<file path="config.mk">
export PLATFORM = asap7
export DESIGN_NAME = arm_boot_sequencer
export DESIGN_NICKNAME = d
export VERILOG_FILES = /design/src/rtl/arm_boot_sequencer.sv
export SDC_FILE = /design/constraint.sdc
export NUM_CORES = 1
export LEC_CHECK = 0
export CAP_MARGIN = 20
export CORE_ASPECT_RATIO = 0.7
export CORE_MARGIN = 1.2
export CORE_UTILIZATION = 40
export CORNER = BC
export CTS_CLUSTER_SIZE = 24
export DETAILED_ROUTE_END_ITERATION = 12
export DONT_BUFFER_PORTS = 1
export GPL_TIMING_DRIVEN = 0
export PLACE_DENSITY = 0.61
export SETUP_SLACK_MARGIN = 10.0
export SYNTH_ARGS = -nofsm -noshare
export SYNTH_HDL_FRONTEND = slang
export SYNTH_SLANG_ARGS = --single-unit
</file>
<file path="constraint.sdc">
# times in ps, capacitances in fF
create_clock -name clk -period 370 [get_ports clk]
set_clock_uncertainty 5 [all_clocks]
set_input_delay 55.5 -clock clk [delete_from_list [all_inputs] [get_ports clk]]
set_output_delay 55.5 -clock clk [all_outputs]
set_load 5 [all_outputs]
</file>
<file path="src/rtl/arm_boot_sequencer.sv">
// -----------------------------------------------------------------------------
// arm_boot_sequencer
//
// Brings up the ARM test system. While arm_core is held in reset, a program
// image is streamed from a host word source into arm_memory through data
// port 2, one word per accepted handshake, at contiguous word addresses.
// After the last word a settle interval elapses, core reset is released and
// data port 2 is handed over to the core. Run cycles are counted until the
// core reports halted.
//
// Ports:
//   clk                : system clock, all logic on posedge
//   rst                : synchronous active-low reset
//   ld_valid/ld_data/ld_last/ld_ready : host image word handshake
//   core_mem_addr/core_mem_data_in/core_mem_write_en : core data-port request
//   core_halted        : core halted flag
//   core_rst           : active-high reset to arm_core
//   mem_addr/mem_data_in/mem_write_en : arm_memory data port 2
//   state              : LOAD=0, SETTLE=1, RUN=2, HALT=3, ERROR=4
//   load_count         : words written so far
//   run_cycles         : cycles spent in RUN (saturating)
//   err_overflow       : image exceeded MAX_WORDS
//   done               : core halted normally
// -----------------------------------------------------------------------------
module arm_boot_sequencer #(
    parameter logic [31:0] BASE_ADDR     = 32'h0,
    parameter int unsigned ADDR_STEP     = 4,
    parameter int unsigned MAX_WORDS     = 1024,
    parameter int unsigned SETTLE_CYCLES = 2,
    parameter int unsigned CNT_W         = 32,
    localparam int unsigned LC_W         = $clog2(MAX_WORDS) + 1
) (
    input  logic              clk,
    input  logic              rst,
    input  logic              ld_valid,
    input  logic [31:0]       ld_data,
    input  logic              ld_last,
    output logic              ld_ready,
    input  logic [31:0]       core_mem_addr,
    input  logic [31:0]       core_mem_data_in,
    input  logic              core_mem_write_en,
    input  logic              core_halted,
    output logic              core_rst,
    output logic [31:0]       mem_addr,
    output logic [31:0]       mem_data_in,
    output logic              mem_write_en,
    output logic [2:0]        state,
    output logic [LC_W-1:0]   load_count,
    output logic [CNT_W-1:0]  run_cycles,
    output logic              err_overflow,
    output logic              done
);

    localparam int unsigned SC_W = (SETTLE_CYCLES < 1) ? 1 : $clog2(SETTLE_CYCLES + 1);

    typedef enum logic [2:0] {
        S_LOAD   = 3'd0,
        S_SETTLE = 3'd1,
        S_RUN    = 3'd2,
        S_HALT   = 3'd3,
        S_ERROR  = 3'd4
    } state_t;

    state_t           state_q;
    logic [31:0]      ld_addr_q;
    logic [31:0]      ld_wdata_q;
    logic             ld_we_q;
    logic [SC_W-1:0]  settle_cnt;
    logic [31:0]      next_addr;
    logic             accept;
    logic             core_owns_port;

    // Address of the word about to be accepted; wraps modulo 2^32.
    assign next_addr = BASE_ADDR + 32'(load_count) * 32'(ADDR_STEP);

    // Gated by rst so the host never sees ready during a reset cycle.
    assign ld_ready = rst && (state_q == S_LOAD);
    assign accept   = ld_valid && ld_ready;

    assign state          = state_q;
    assign core_owns_port = (state_q == S_RUN) || (state_q == S_HALT);

    // Once the core is running it drives port 2 directly, with no added latency.
    assign mem_addr     = core_owns_port ? core_mem_addr     : ld_addr_q;
    assign mem_data_in  = core_owns_port ? core_mem_data_in  : ld_wdata_q;
    assign mem_write_en = core_owns_port ? core_mem_write_en : ld_we_q;

    // NOTE: all state updates use non-blocking assignments so every register
    // samples the pre-edge values of the others, independent of statement order.
    always_ff @(posedge clk) begin
        if (!rst) begin
            state_q      <= S_LOAD;
            core_rst     <= 1'b1;
            ld_addr_q    <= BASE_ADDR;
            ld_wdata_q   <= 32'h0;
            ld_we_q      <= 1'b0;
            settle_cnt   <= '0;
            load_count   <= '0;
            run_cycles   <= '0;
            err_overflow <= 1'b0;
            done         <= 1'b0;
        end else begin
            // Write strobe is a single-cycle pulse; only an accept re-arms it.
            ld_we_q <= 1'b0;

            case (state_q)
                S_LOAD: begin
                    if (accept) begin
                        ld_addr_q  <= next_addr;
                        ld_wdata_q <= ld_data;
                        ld_we_q    <= 1'b1;
                        load_count <= load_count + LC_W'(1);
                        // ld_last wins over capacity: a full image ending exactly
                        // at MAX_WORDS is legal.
                        if (ld_last) begin
                            state_q <= S_SETTLE;
                        end else if (load_count == LC_W'(MAX_WORDS - 1)) begin
                            state_q      <= S_ERROR;
                            err_overflow <= 1'b1;
                        end
                    end
                end

                S_SETTLE: begin
                    // The first SETTLE cycle carries the final write pulse; the
                    // count then adds SETTLE_CYCLES quiet cycles before release.
                    if (settle_cnt == SC_W'(SETTLE_CYCLES)) begin
                        state_q  <= S_RUN;
                        core_rst <= 1'b0;
                    end else begin
                        settle_cnt <= settle_cnt + SC_W'(1);
                    end
                end

                S_RUN: begin
                    if (run_cycles != {CNT_W{1'b1}}) begin
                        run_cycles <= run_cycles + CNT_W'(1);
                    end
                    if (core_halted) begin
                        state_q <= S_HALT;
                        done    <= 1'b1;
                    end
                end

                S_HALT: begin
                    // Terminal until reset.
                end

                S_ERROR: begin
                    // Terminal until reset; core stays in reset.
                end

                default: begin
                    state_q      <= S_ERROR;
                    err_overflow <= 1'b1;
                    core_rst     <= 1'b1;
                end
            endcase
        end
    end

endmodule

</file>
== After elaboration in Yosys (flattened, before gate mapping) ==
Index checks and enable logic that the tools add are counted.
Operators by class
  $add $sub $neg: 3
  equality and inequality tests: 13
  mux-type cells: 16
  bitwise logic cells: 4
  reductions and logical operators: 15
Operators with widths (number)
  $mux 32: 2
  $add 32x1->32 const B: 1
  $ne 32x32->1 const B: 1
  $mux 3: 5
  $pmux 3 s4: 1
  $reduce_and 2->1: 6
  $add 11x1->11 const B: 1
  $eq 11x10->1 const B: 1
  $ne 2x2->1 const B: 4
  $reduce_or 4->1: 2
  $eq 3x2->1 const B: 2
  $mux 1: 6
  $reduce_and 5->1: 1
  $not 1->1: 4
  $pmux 1 s2: 2
  $reduce_and 4->1: 1
  $eq 3x1->1 const B: 1
  $eq 3x3->1 const B: 1
  $logic_not 3->1: 1
  $ne 3x2->1 const B: 1
  $add 2x1->2 const B: 1
  $eq 2x2->1 const B: 1
  $logic_and 1x1->1: 2
  $ne 2x1->1 const B: 1
  2 further kinds: 2
Storage, ports and cells
  register bits after elaboration: 95
  output and inout port bits: 115
  logic and storage cells: 61

== Logic depth before layout (Yosys ltp) ==
Gate-level depths: netlist of the first run.
  word-level depth: 5
  depth in mapped cells: 8
  mapped depth without buffers: 5

== Worst setup path before layout of the first run ==
Ideal clock, no wire load.
  path type: register -> register
  start point: register run_cycles[4]
  end point: register run_cycles[28]
  arrival time: 210.9 ps
  data required time: 349.8 ps
  setup slack: 138.9 ps
  stages on the path, launching flop included: 8
  clock period less this slack: 231.1 ps
  path through: DFFHQNx1 > OR4x1 > OR4x1 > BUFx4f > OA31x2 > BUFx6f > NAND3x1 > AND3x2
On the way
  word-level cells in the longest chain between the ends: 2
  elaborated cells between the ends (all ways): 3
Ends and longest elaborated chain
  from (decl): RTL line 49  | output logic [CNT_W-1:0] run_cycles,
  from (signal assigned): RTL line 137  | run_cycles <= run_cycles + CNT_W'(1);
  branches (longest 2 deep; another with $add 32x1->32)
Parallel ways; which one is timed is not known.
A chain may end at the register's enable or synchronous reset.

== Worst setup path after layout of the first run ==
  start point: register state_q[1] (netlist: state[1])
  end point: output mem_data_in[17]
On the way
  word-level cells in the longest chain between the ends: 3
  elaborated cells between the ends (all ways): 4
Ends and longest elaborated chain
  from (decl): RTL line 64  | state_t state_q;
  from (signal assigned): RTL line 92  | state_q <= S_LOAD;
  from (signal assigned): RTL line 116  | state_q <= S_SETTLE;
  from (signal assigned): RTL line 118  | state_q <= S_ERROR;
  $eq 3x2->1: RTL line 81  | assign core_owns_port = (state_q == S_RUN) || (state_q == S_HALT);
  $logic_or 1x1->1 *: RTL line 81
  $mux 32 *: RTL line 85  | assign mem_data_in = core_owns_port ? core_mem_data_in : ld_wdata_q;
  to (decl): RTL line 45  | output logic [31:0] mem_data_in,
Mark *: on every way between the ends. The rest lies on a longest branch, timed or not.

==> impl_metrics.yaml, run 1 <==
clock_tree:
  postCtsSetupBuffers: 0
  cts_root_buffer: "BUFx4"
  cts_sinks: 95
  clk_latency_ps: 51
  tritoncts: "done"
  cts_buffer_depth: 2
  cts_buffers: 9
  cts_max_level: 3
  clk_pin_slew_ps: 24
timing:
  setup_viol: 0
  finalCritPeriodShare: 0.7939
  fin_crit_ps: 293.7
  rsz0062_at_grt: "false"
  report.final.slew_viol_count: 0
  slew_headroom: 0.7526
  tightest_slew_ps: 79.18
  hold_viol: 0
  fmax_mhz: 3404
  setup_tns_ps: 0
yosys:
  ys_seq_area_frac: 0.3609
  syn_inst: 659
  synth_area_leaders: "DFFHQNx1, AND3x1, AO21x1"
  yosys.area.top_type: "DFFHQNx1"
  ys.flop_type: "DFFHQNx1"
  syn-cell-area_um2: 76.75
  ys_seq_elements: 95
  synth_top_area_share: 0.3609
  avgSynthCellArea_um2: 0.1165
  synth_cell_type_count: 36
  synth-async-reset-ratio: 0
  yosys_warnings: 1
  synth_most_common_cell: "AND3x1"
  synth_common_cells: "AND3x1, INVx1, DFFHQNx1"
  syn_nets: 761
power:
  internal_power_uw: 642.8
  swShare: 0.3076
  combPwrFrac: 0.208
  ir_drop_uv: 6092
  p_clk_frac: 0.335
  seq_power_share: 0.457
  switchingPower_uw: 285.5
  power_density_nw_per_um2: 11020
  leakage_nw: 55.12
drt:
  wl_per_cell_um: 2.656
  m2_length_um: 808
  wl_m4_um: 262
  routed_wirelength_um: 2101
  antenna_left: 0
  vias: 6181
  drt_iter0_markers: 124
  vias_per_cell: 7.814
  first_pass_iters: 4
  wl_m3_um: 854
  drc: 0
setup_path:
  critPathLaunchType: "register"
  cp_num_buf_inv: 4
  crit_top_cell: "BUFx2"
  slowest_stage: "DFFHQNx1"
  path_cells: "BUFx2 > INVx2 > BUFx2 > BUFx2 > AND3x1 > AO21x1"
  endpoint_kind: "primary output"
  path_class: "register to primary output"
  cp_max_fo: 10
  cp_top_family: "buffers and inverters"
  required_ps: 310
  worstPathArrival_ps: 233
  slowest_delay_ps: 37
cells_and_area:
  diodes: 0
  final_cells: 791
  final_util: 0.4509
  final_nets: 804
  drive_gt1_frac: 0.2447
  design_area_um2: 84.21
  synthToLayoutAreaGrowth_pct: 9.727
floorplanning:
  initial_core_util: 0.4109
  ios: 217
  die-area_um2: 265.2
  fp.dieH_um: 13.99
  dieWidth_um: 18.96
  rows: 42
  core_um2: 186.8
global_route:
  track_usage: 0.09168
  grt_pass1_vias: 5646
  grt_overflow: 0
  grt_max_degree: 18
  grt_first_pass_wirelength_um: 3068
placed_design:
  placed_cells: 743
  dp_hpwl_um: 1649
  numPortBuffers: 0
  place_area_um2: 79.20
  place.gp.congestion: 0.5711
flow_run:
  cap_viol_max_count: 0
outcome:
  run_status: "complete, no violations"
worst_hold_path:
  hp-class: "primary input to register"
## sequential cells by signal, indices dropped and copies added (netlist names)
register      cells
settle_cnt        2
load_count       11
ld_wdata_q       32
state             3
ld_we_q           1
done              1
core_rst          1
ld_addr_q        11
run_cycles       32
err_overflow      1
## cells by family after synthesis
kind of cell	share of synthesized area
buf+inv	0.1165
xor+xnor	0.008359
simple gates	0.3017
flops	0.3609
compound gates	0.2126
## area by class of cell
cell class	count	area (um^2)
sequential	95	27.70
multi-input combinational	410	40.11
inverter	103	4.564
tap	84	2.449
clock inverter	4	0.6561
timing repair buffer	32	2.333
buffer	51	4.374
fill	938	102.6
clock buffer	12	2.027
## metrics by stage
| step | hold slack, ps | power (mW) | setup WS (ps) |
|---|---|---|---|
| 2_1_floorplan | 34.80 | 0.6059 | 138.9 |
| 3_3_place_gp | 36.13 | 0.6241 | 116.3 |
| 3_5_place_dp | 36.17 | 0.6252 | 115.4 |
| 4_1_cts | 8.075 | 0.9309 | 76.60 |
| 5_1_grt | 6.614 | 0.9479 | 69.63 |
| 6_report | 9.444 | 0.9284 | 76.25 |
## cell usage in the layout (no fill, tap or decap), drive strengths merged, types with 4 or more instances in the layout
| cell type | n |
|---|---|
| AO21 | 92 |
| AND4 | 5 |
| NOR2 | 14 |
| OR4 | 20 |
| AND3 | 127 |
| BUF | 95 |
| INV | 106 |
| OR3 | 25 |
| AOI211 | 7 |
| OA21 | 14 |
| AND2 | 12 |
| OR5 | 7 |
| NAND2 | 30 |
| NOR3 | 5 |
| XNOR2 | 4 |
| DFFHQN | 95 |
| OR2 | 4 |
| AO31 | 4 |
| OA211 | 21 |
| OAI21 | 8 |
| AOI21 | 5 |
## final timing paths
check | from | end | slack, ps | cells past startpoint
max reg2reg | run_cycles[4] | run_cycles[28] | 116 | 7
max | state[1] | mem_data_in[17] | 76 | 6
min reg2reg | load_count[10] | load_count[10] | 37 | 1
min | ld_data[15] | ld_wdata_q[15] | 9 | 2
## layer usage
layer  share of wire  up-vias  track usage
M1                 -     2336            -
M2              0.38     3190       0.2056
M3              0.41      491       0.1609
M4              0.12      164      0.05139
M5             0.083        0      0.03417
M6                 0        0            0
M7                 0        -            0
## repair_timing
action                    in CTS  in global routing
hold buffers                  32                  0
hold endpoints to repair      32                  0
gates resized for setup        0                  0
## power groups by stage
stage | clock, mW | sequential [mW] | combinational (mW)
floorplan | 0 | 0.439 | 0.167
global placement | 0 | 0.440 | 0.184
detailed placement | 0 | 0.440 | 0.185
CTS | 0.313 | 0.424 | 0.194
global route | 0.322 | 0.425 | 0.201
finish | 0.311 | 0.424 | 0.193
(Power assumes the default switching activity.)
==> run 2: changes to the inputs <==
--- a/config.mk
+++ b/config.mk
@@ -14,7 +14,7 @@
 export DETAILED_ROUTE_END_ITERATION = 12
 export DONT_BUFFER_PORTS = 1
 export GPL_TIMING_DRIVEN = 0
-export PLACE_DENSITY = 0.61
+export PLACE_DENSITY = 0.63
 export SETUP_SLACK_MARGIN = 10.0
 export SYNTH_ARGS = -nofsm -noshare
 export SYNTH_HDL_FRONTEND = slang
==> constraint.sdc (replaced) <==
# times in ps, capacitances in fF
create_clock -name clk -period 251 [get_ports clk]
set_clock_uncertainty 5 [all_clocks]
set_input_delay 37.65 -clock clk [delete_from_list [all_inputs] [get_ports clk]]
set_output_delay 37.65 -clock clk [all_outputs]
set_load 5 [all_outputs]
==> impl_metrics.yaml, run 2 (same netlist as run 1, synthesis figures left out) <==
setup_path:
  crit_end: "run_cycles[28]"
  worst_r2r_endpoint: "run_cycles[28]"
  r2r_setup_slack_ps: 16
  regToRegStartpoint: "run_cycles[5]"
  endpoint_kind: "register"
  worstPathArrival_ps: 273
  critPathLaunchType: "register"
  path_class: "register to register"
  slowest_stage: "DFFHQNx1"
  critPathLaunch: "run_cycles[5]"
  path_cells: "OR4x2 > OR4x1 > BUFx4f > OA31x2 > BUFx6f > NAND3x1 > AND3x2"
  slowest_delay_ps: 46
  cp_max_fo: 10
  required_ps: 290
  reg2reg_depth: 7
global_route:
  grt_overflow: 0
  grt_pass1_vias: 6129
  track_usage: 0.09626
  grt_first_pass_wirelength_um: 3247
  grt_max_degree: 19
cells_and_area:
  final_cell_mix: "AND3x1, INVx1, DFFHQNx1"
  fillers: 1013
  final_nets: 850
  multi_input_area_um2: 41.07
  regArea_um2: 27.72
  diodes: 0
  drive_gt1_frac: 0.3772
  final_common_cell: "AND3x1"
  synthToLayoutAreaGrowth_pct: 16.81
  design_area_um2: 89.65
  reg_top3: "ld_wdata_q x32, run_cycles x32"
timing:
  setup_viol: 0
  slew_headroom: 0.8043
  rsz0062_at_grt: "false"
  hold_viol: 0
  report.final.slew_viol_count: 0
  fin_ws_ps: 16.13
  whs_ps: 3.780
  fmax_mhz: 4258
  finalCritPeriodShare: 0.9358
  setup_tns_ps: 0
  fin_crit_ps: 234.9
  tightest_slew_ps: 62.62
clock_tree:
  cts_buffers: 9
  tritoncts: "done"
  cts_buffer_depth: 2
  cts_sinks: 95
  clk_pin_slew_ps: 24
  cts_root_buffer: "BUFx4"
  cts_max_level: 3
  clk_latency_ps: 51
drt:
  drc: 0
  wl_m3_um: 915
  m2_length_um: 835
  first_pass_iters: 4
  antenna_left: 0
  vias: 6482
  routed_wirelength_um: 2197
  wl_m4_um: 256
  drt_iter0_markers: 132
  wl_per_cell_um: 2.625
  vias_per_cell: 7.744
power:
  power_density_nw_per_um2: 14970
  leakage_nw: 60.64
  ir_drop_uv: 7386
placed_design:
  place.gp.congestion: 0.5660
  dp_slack_ps: -1.464
  dp_hpwl_um: 1643
  place_area_um2: 79.20
  numPortBuffers: 0
flow_run:
  cap_viol_max_count: 0
floorplanning:
  dieWidth_um: 18.96
  core_um2: 186.8
  ios: 217
  initial_core_util: 0.4109
  rows: 42
  fp.dieH_um: 13.99
  die-area_um2: 265.2
worst_hold_path:
  hold_depth: 3
  hp-class: "primary input to register"
outcome:
  run_status: "complete, no violations"
==> run 2: worst min path at each step <==
stage | startpoint | to | slack (ps)
6_report | ld_data[10] | ld_wdata_q[10] | 4
4_1_cts | ld_data[10] | ld_wdata_q[10] | 2
2_1_floorplan | load_count[10] | load_count[10] | 35
3_3_place_gp | load_count[10] | load_count[10] | 36
3_5_place_dp | load_count[10] | load_count[10] | 36
5_1_grt | ld_data[28] | ld_wdata_q[28] | 1
==> run 2: where the power goes <==
part           switching, mW  leakage, nW  internal, mW
clock                  0.233         1.69         0.163
sequential            0.0110         15.6         0.614
combinational          0.192         43.4         0.128
==> run 2: cell type report <==
| cell class | instances | share of cell area |
|---|---|---|
| Buffer | 51 | 0.05627 |
| Tap cell | 84 | 0.02732 |
| Clock inverter | 6 | 0.01691 |
| Inverter | 103 | 0.05139 |
| Sequential cell | 95 | 0.3092 |
| Multi-Input combinational cell | 410 | 0.4581 |
| Clock buffer | 10 | 0.01512 |
| Timing Repair Buffer | 78 | 0.06570 |
==> run 2: metal layers <==
metal  up-vias  global-route usage  share of wire
M4         179             0.04600           0.12
M6           0                   0              0
M2        3363              0.2112           0.38
M7           -                   0              0
M5           0             0.04048          0.086
M3         512              0.1758           0.42
M1        2428                   -              -
==> run 2: metrics by stage <==
stage | util | instances | power [mW]
floorplan | - | 659 | 0.8931
global placement | 0.4240 | 743 | 0.9201
detailed placement | 0.4240 | 743 | 0.9218
CTS | 0.4768 | 834 | 1.342
global route | 0.4800 | 837 | 1.376
finish | 0.4800 | 837 | 1.342
==> run 2: what timing repair did <==
| item | CTS | global route |
|---|---|---|
| setup buffers | 9 | 2 |
| setup endpoints to repair | 73 | 65 |
| hold buffers | 66 | 0 |
| pin swaps | 0 | 0 |
| resized for setup | 80 | 18 |
| gates cloned | 0 | 1 |
| hold endpoints to repair | 34 | 0 |
==> run 2: worst max-delay path, delay by kind of cell, from the launching register on <==
| family | cells | cell delay (ps) |
|---|---|---|
| buf+inv | 2 | 40 |
| compound gates | 1 | 25 |
| simple gates | 4 | 106 |
| flops | 1 | 46 |
==> run 3: changes to the inputs <==
--- a/config.mk
+++ b/config.mk
@@ -7,7 +7,6 @@
 export LEC_CHECK = 0
 export CAP_MARGIN = 20
 export CORE_ASPECT_RATIO = 0.7
-export CORE_MARGIN = 1.2
 export CORE_UTILIZATION = 40
 export CORNER = BC
 export CTS_CLUSTER_SIZE = 24
==> impl_metrics.yaml, run 3 (same netlist as run 1, synthesis figures left out) <==
outcome:
  run_status: "complete, no violations"
cells_and_area:
  design_area_um2: 88.49
  final_nets: 846
  diodes: 0
  drive_gt1_frac: 0.3658
  synthToLayoutAreaGrowth_pct: 15.29
  final_cells: 833
  final_cell_mix: "AND3x1, INVx1, BUFx2, DFFHQNx1, AO21x1"
  final_util: 0.4722
  final_common_cell: "AND3x1"
  reg_top3: "ld_wdata_q x32, run_cycles x32"
floorplanning:
  core_um2: 187.4
  ios: 217
  initial_core_util: 0.4096
  fp.dieH_um: 13.59
  die-area_um2: 252.2
  rows: 42
  dieWidth_um: 18.56
timing:
  rsz0062_at_grt: "true"
  tightest_slew_ps: 64.93
  setup_viol: 0
  hold_viol: 0
  slew_headroom: 0.7971
  whs_ps: 5.250
  report.final.slew_viol_count: 0
  fmax_mhz: 4235
  finalCritPeriodShare: 0.9407
  fin_crit_ps: 236.1
worst_hold_path:
  hold_depth: 3
  hp-class: "primary input to register"
drt:
  routed_wirelength_um: 2191
  wl_m4_um: 300
  first_pass_iters: 3
  m2_length_um: 813
  vias: 6569
  wl_per_cell_um: 2.630
  drc: 0
  vias_per_cell: 7.886
  antenna_left: 0
  drt_iter0_markers: 131
  wl_m3_um: 920
clock_tree:
  clk_latency_ps: 50
  cts_max_level: 3
  cts_buffers: 9
  cts_buffer_depth: 2
  cts_sinks: 95
  tritoncts: "done"
  cts_root_buffer: "BUFx4"
  clk_pin_slew_ps: 22
global_route:
  grt_overflow: 0
  grt_max_degree: 16
  grt_first_pass_wirelength_um: 3186
  track_usage: 0.1016
  grt_pass1_vias: 6054
setup_path:
  endpoint_kind: "register"
  cp_max_fo: 10
  required_ps: 289
  path_class: "register to register"
  worstPathArrival_ps: 274
  critPathLaunchType: "register"
  reg2reg_depth: 7
flow_run:
  cap_viol_max_count: 0
placed_design:
  place.gp.congestion: 0.5768
  dp_hpwl_um: 1631
  placed_cells: 743
  numPortBuffers: 0
  place_area_um2: 79.20
power:
  leakage_nw: 60.12
  power_density_nw_per_um2: 15230
  ir_drop_uv: 7713
-- run 3: changes by cell type in the layout (fill, tap and decap cells not counted), moves of 2 or more --
cell          before  now
AND3x1           103  107
AND3x2            24   20
BUFx2             92   94
BUFx3             17   14
BUFx4f             5    7
BUFx6f            14   11
CKINVDCx5p33       2    0
CKINVDCx6p67       2    0
-- run 3: what timing repair did --
item,in CTS,in global routing
endpoints found under the setup margin,73,70
cloned,0,1
pin swaps,2,0
endpoints found under the hold margin,33,2
setup buffers,7,0
hold buffers,65,1
resized for setup,75,14
-- run 3: final cells by class --
cell class / instances / area (um^2)
Clock buffer: 14 / 1.895
Buffer: 51 / 5.074
Fill cell: 949 / 98.90
Timing Repair Buffer: 74 / 5.497
Multi-Input combinational cell: 410 / 41.04
Inverter: 103 / 4.607
Tap cell: 84 / 2.449
Clock inverter: 2 / 0.2041
Sequential cell: 95 / 27.72
-- run 3: path summary, 6_finish.rpt --
kind                                startpoint        endpoint  slack [ps]
worst max-delay path            run_cycles[23]  run_cycles[28]          15
worst min-delay path                ld_data[1]   ld_wdata_q[1]           5
worst max register to register  run_cycles[23]  run_cycles[28]          15
worst min register to register  load_count[10]  load_count[10]          37
-- run 3: through the flow --
step	setup slack, ps	TNS, ps	power (mW)
global placement	-1.224	-1.224	0.9199
detailed placement	-0.7959	-0.7959	0.9217
global route	7.108	0	1.381
CTS	11.04	0	1.346
floorplan	19.87	0	0.8931
finish	14.89	0	1.348
-- run 3: metal layers --
layer | track usage | share of wire | vias up
M4 | 0.05537 | 0.14 | 175
M3 | 0.1866 | 0.42 | 585
M7 | 0 | 0 | -
M1 | - | - | 2420
M5 | 0.03030 | 0.072 | 2
M2 | 0.2270 | 0.37 | 3387
M6 | 0 | 0 | 0
-- run 3: critical path: stages, from the launching register on --
cell and delay [ps]:
DFFHQNx1 40, BUFx6f 17, OR4x1 36, OR5x1 45, OA31x2 28, BUFx6f 20, NAND3x1 13, AND3x2 21
-- run 3: power breakdown --
group	internal, mW	switching (mW)
clock network	0.196	0.206
logic	0.127	0.193
registers	0.614	0.0109
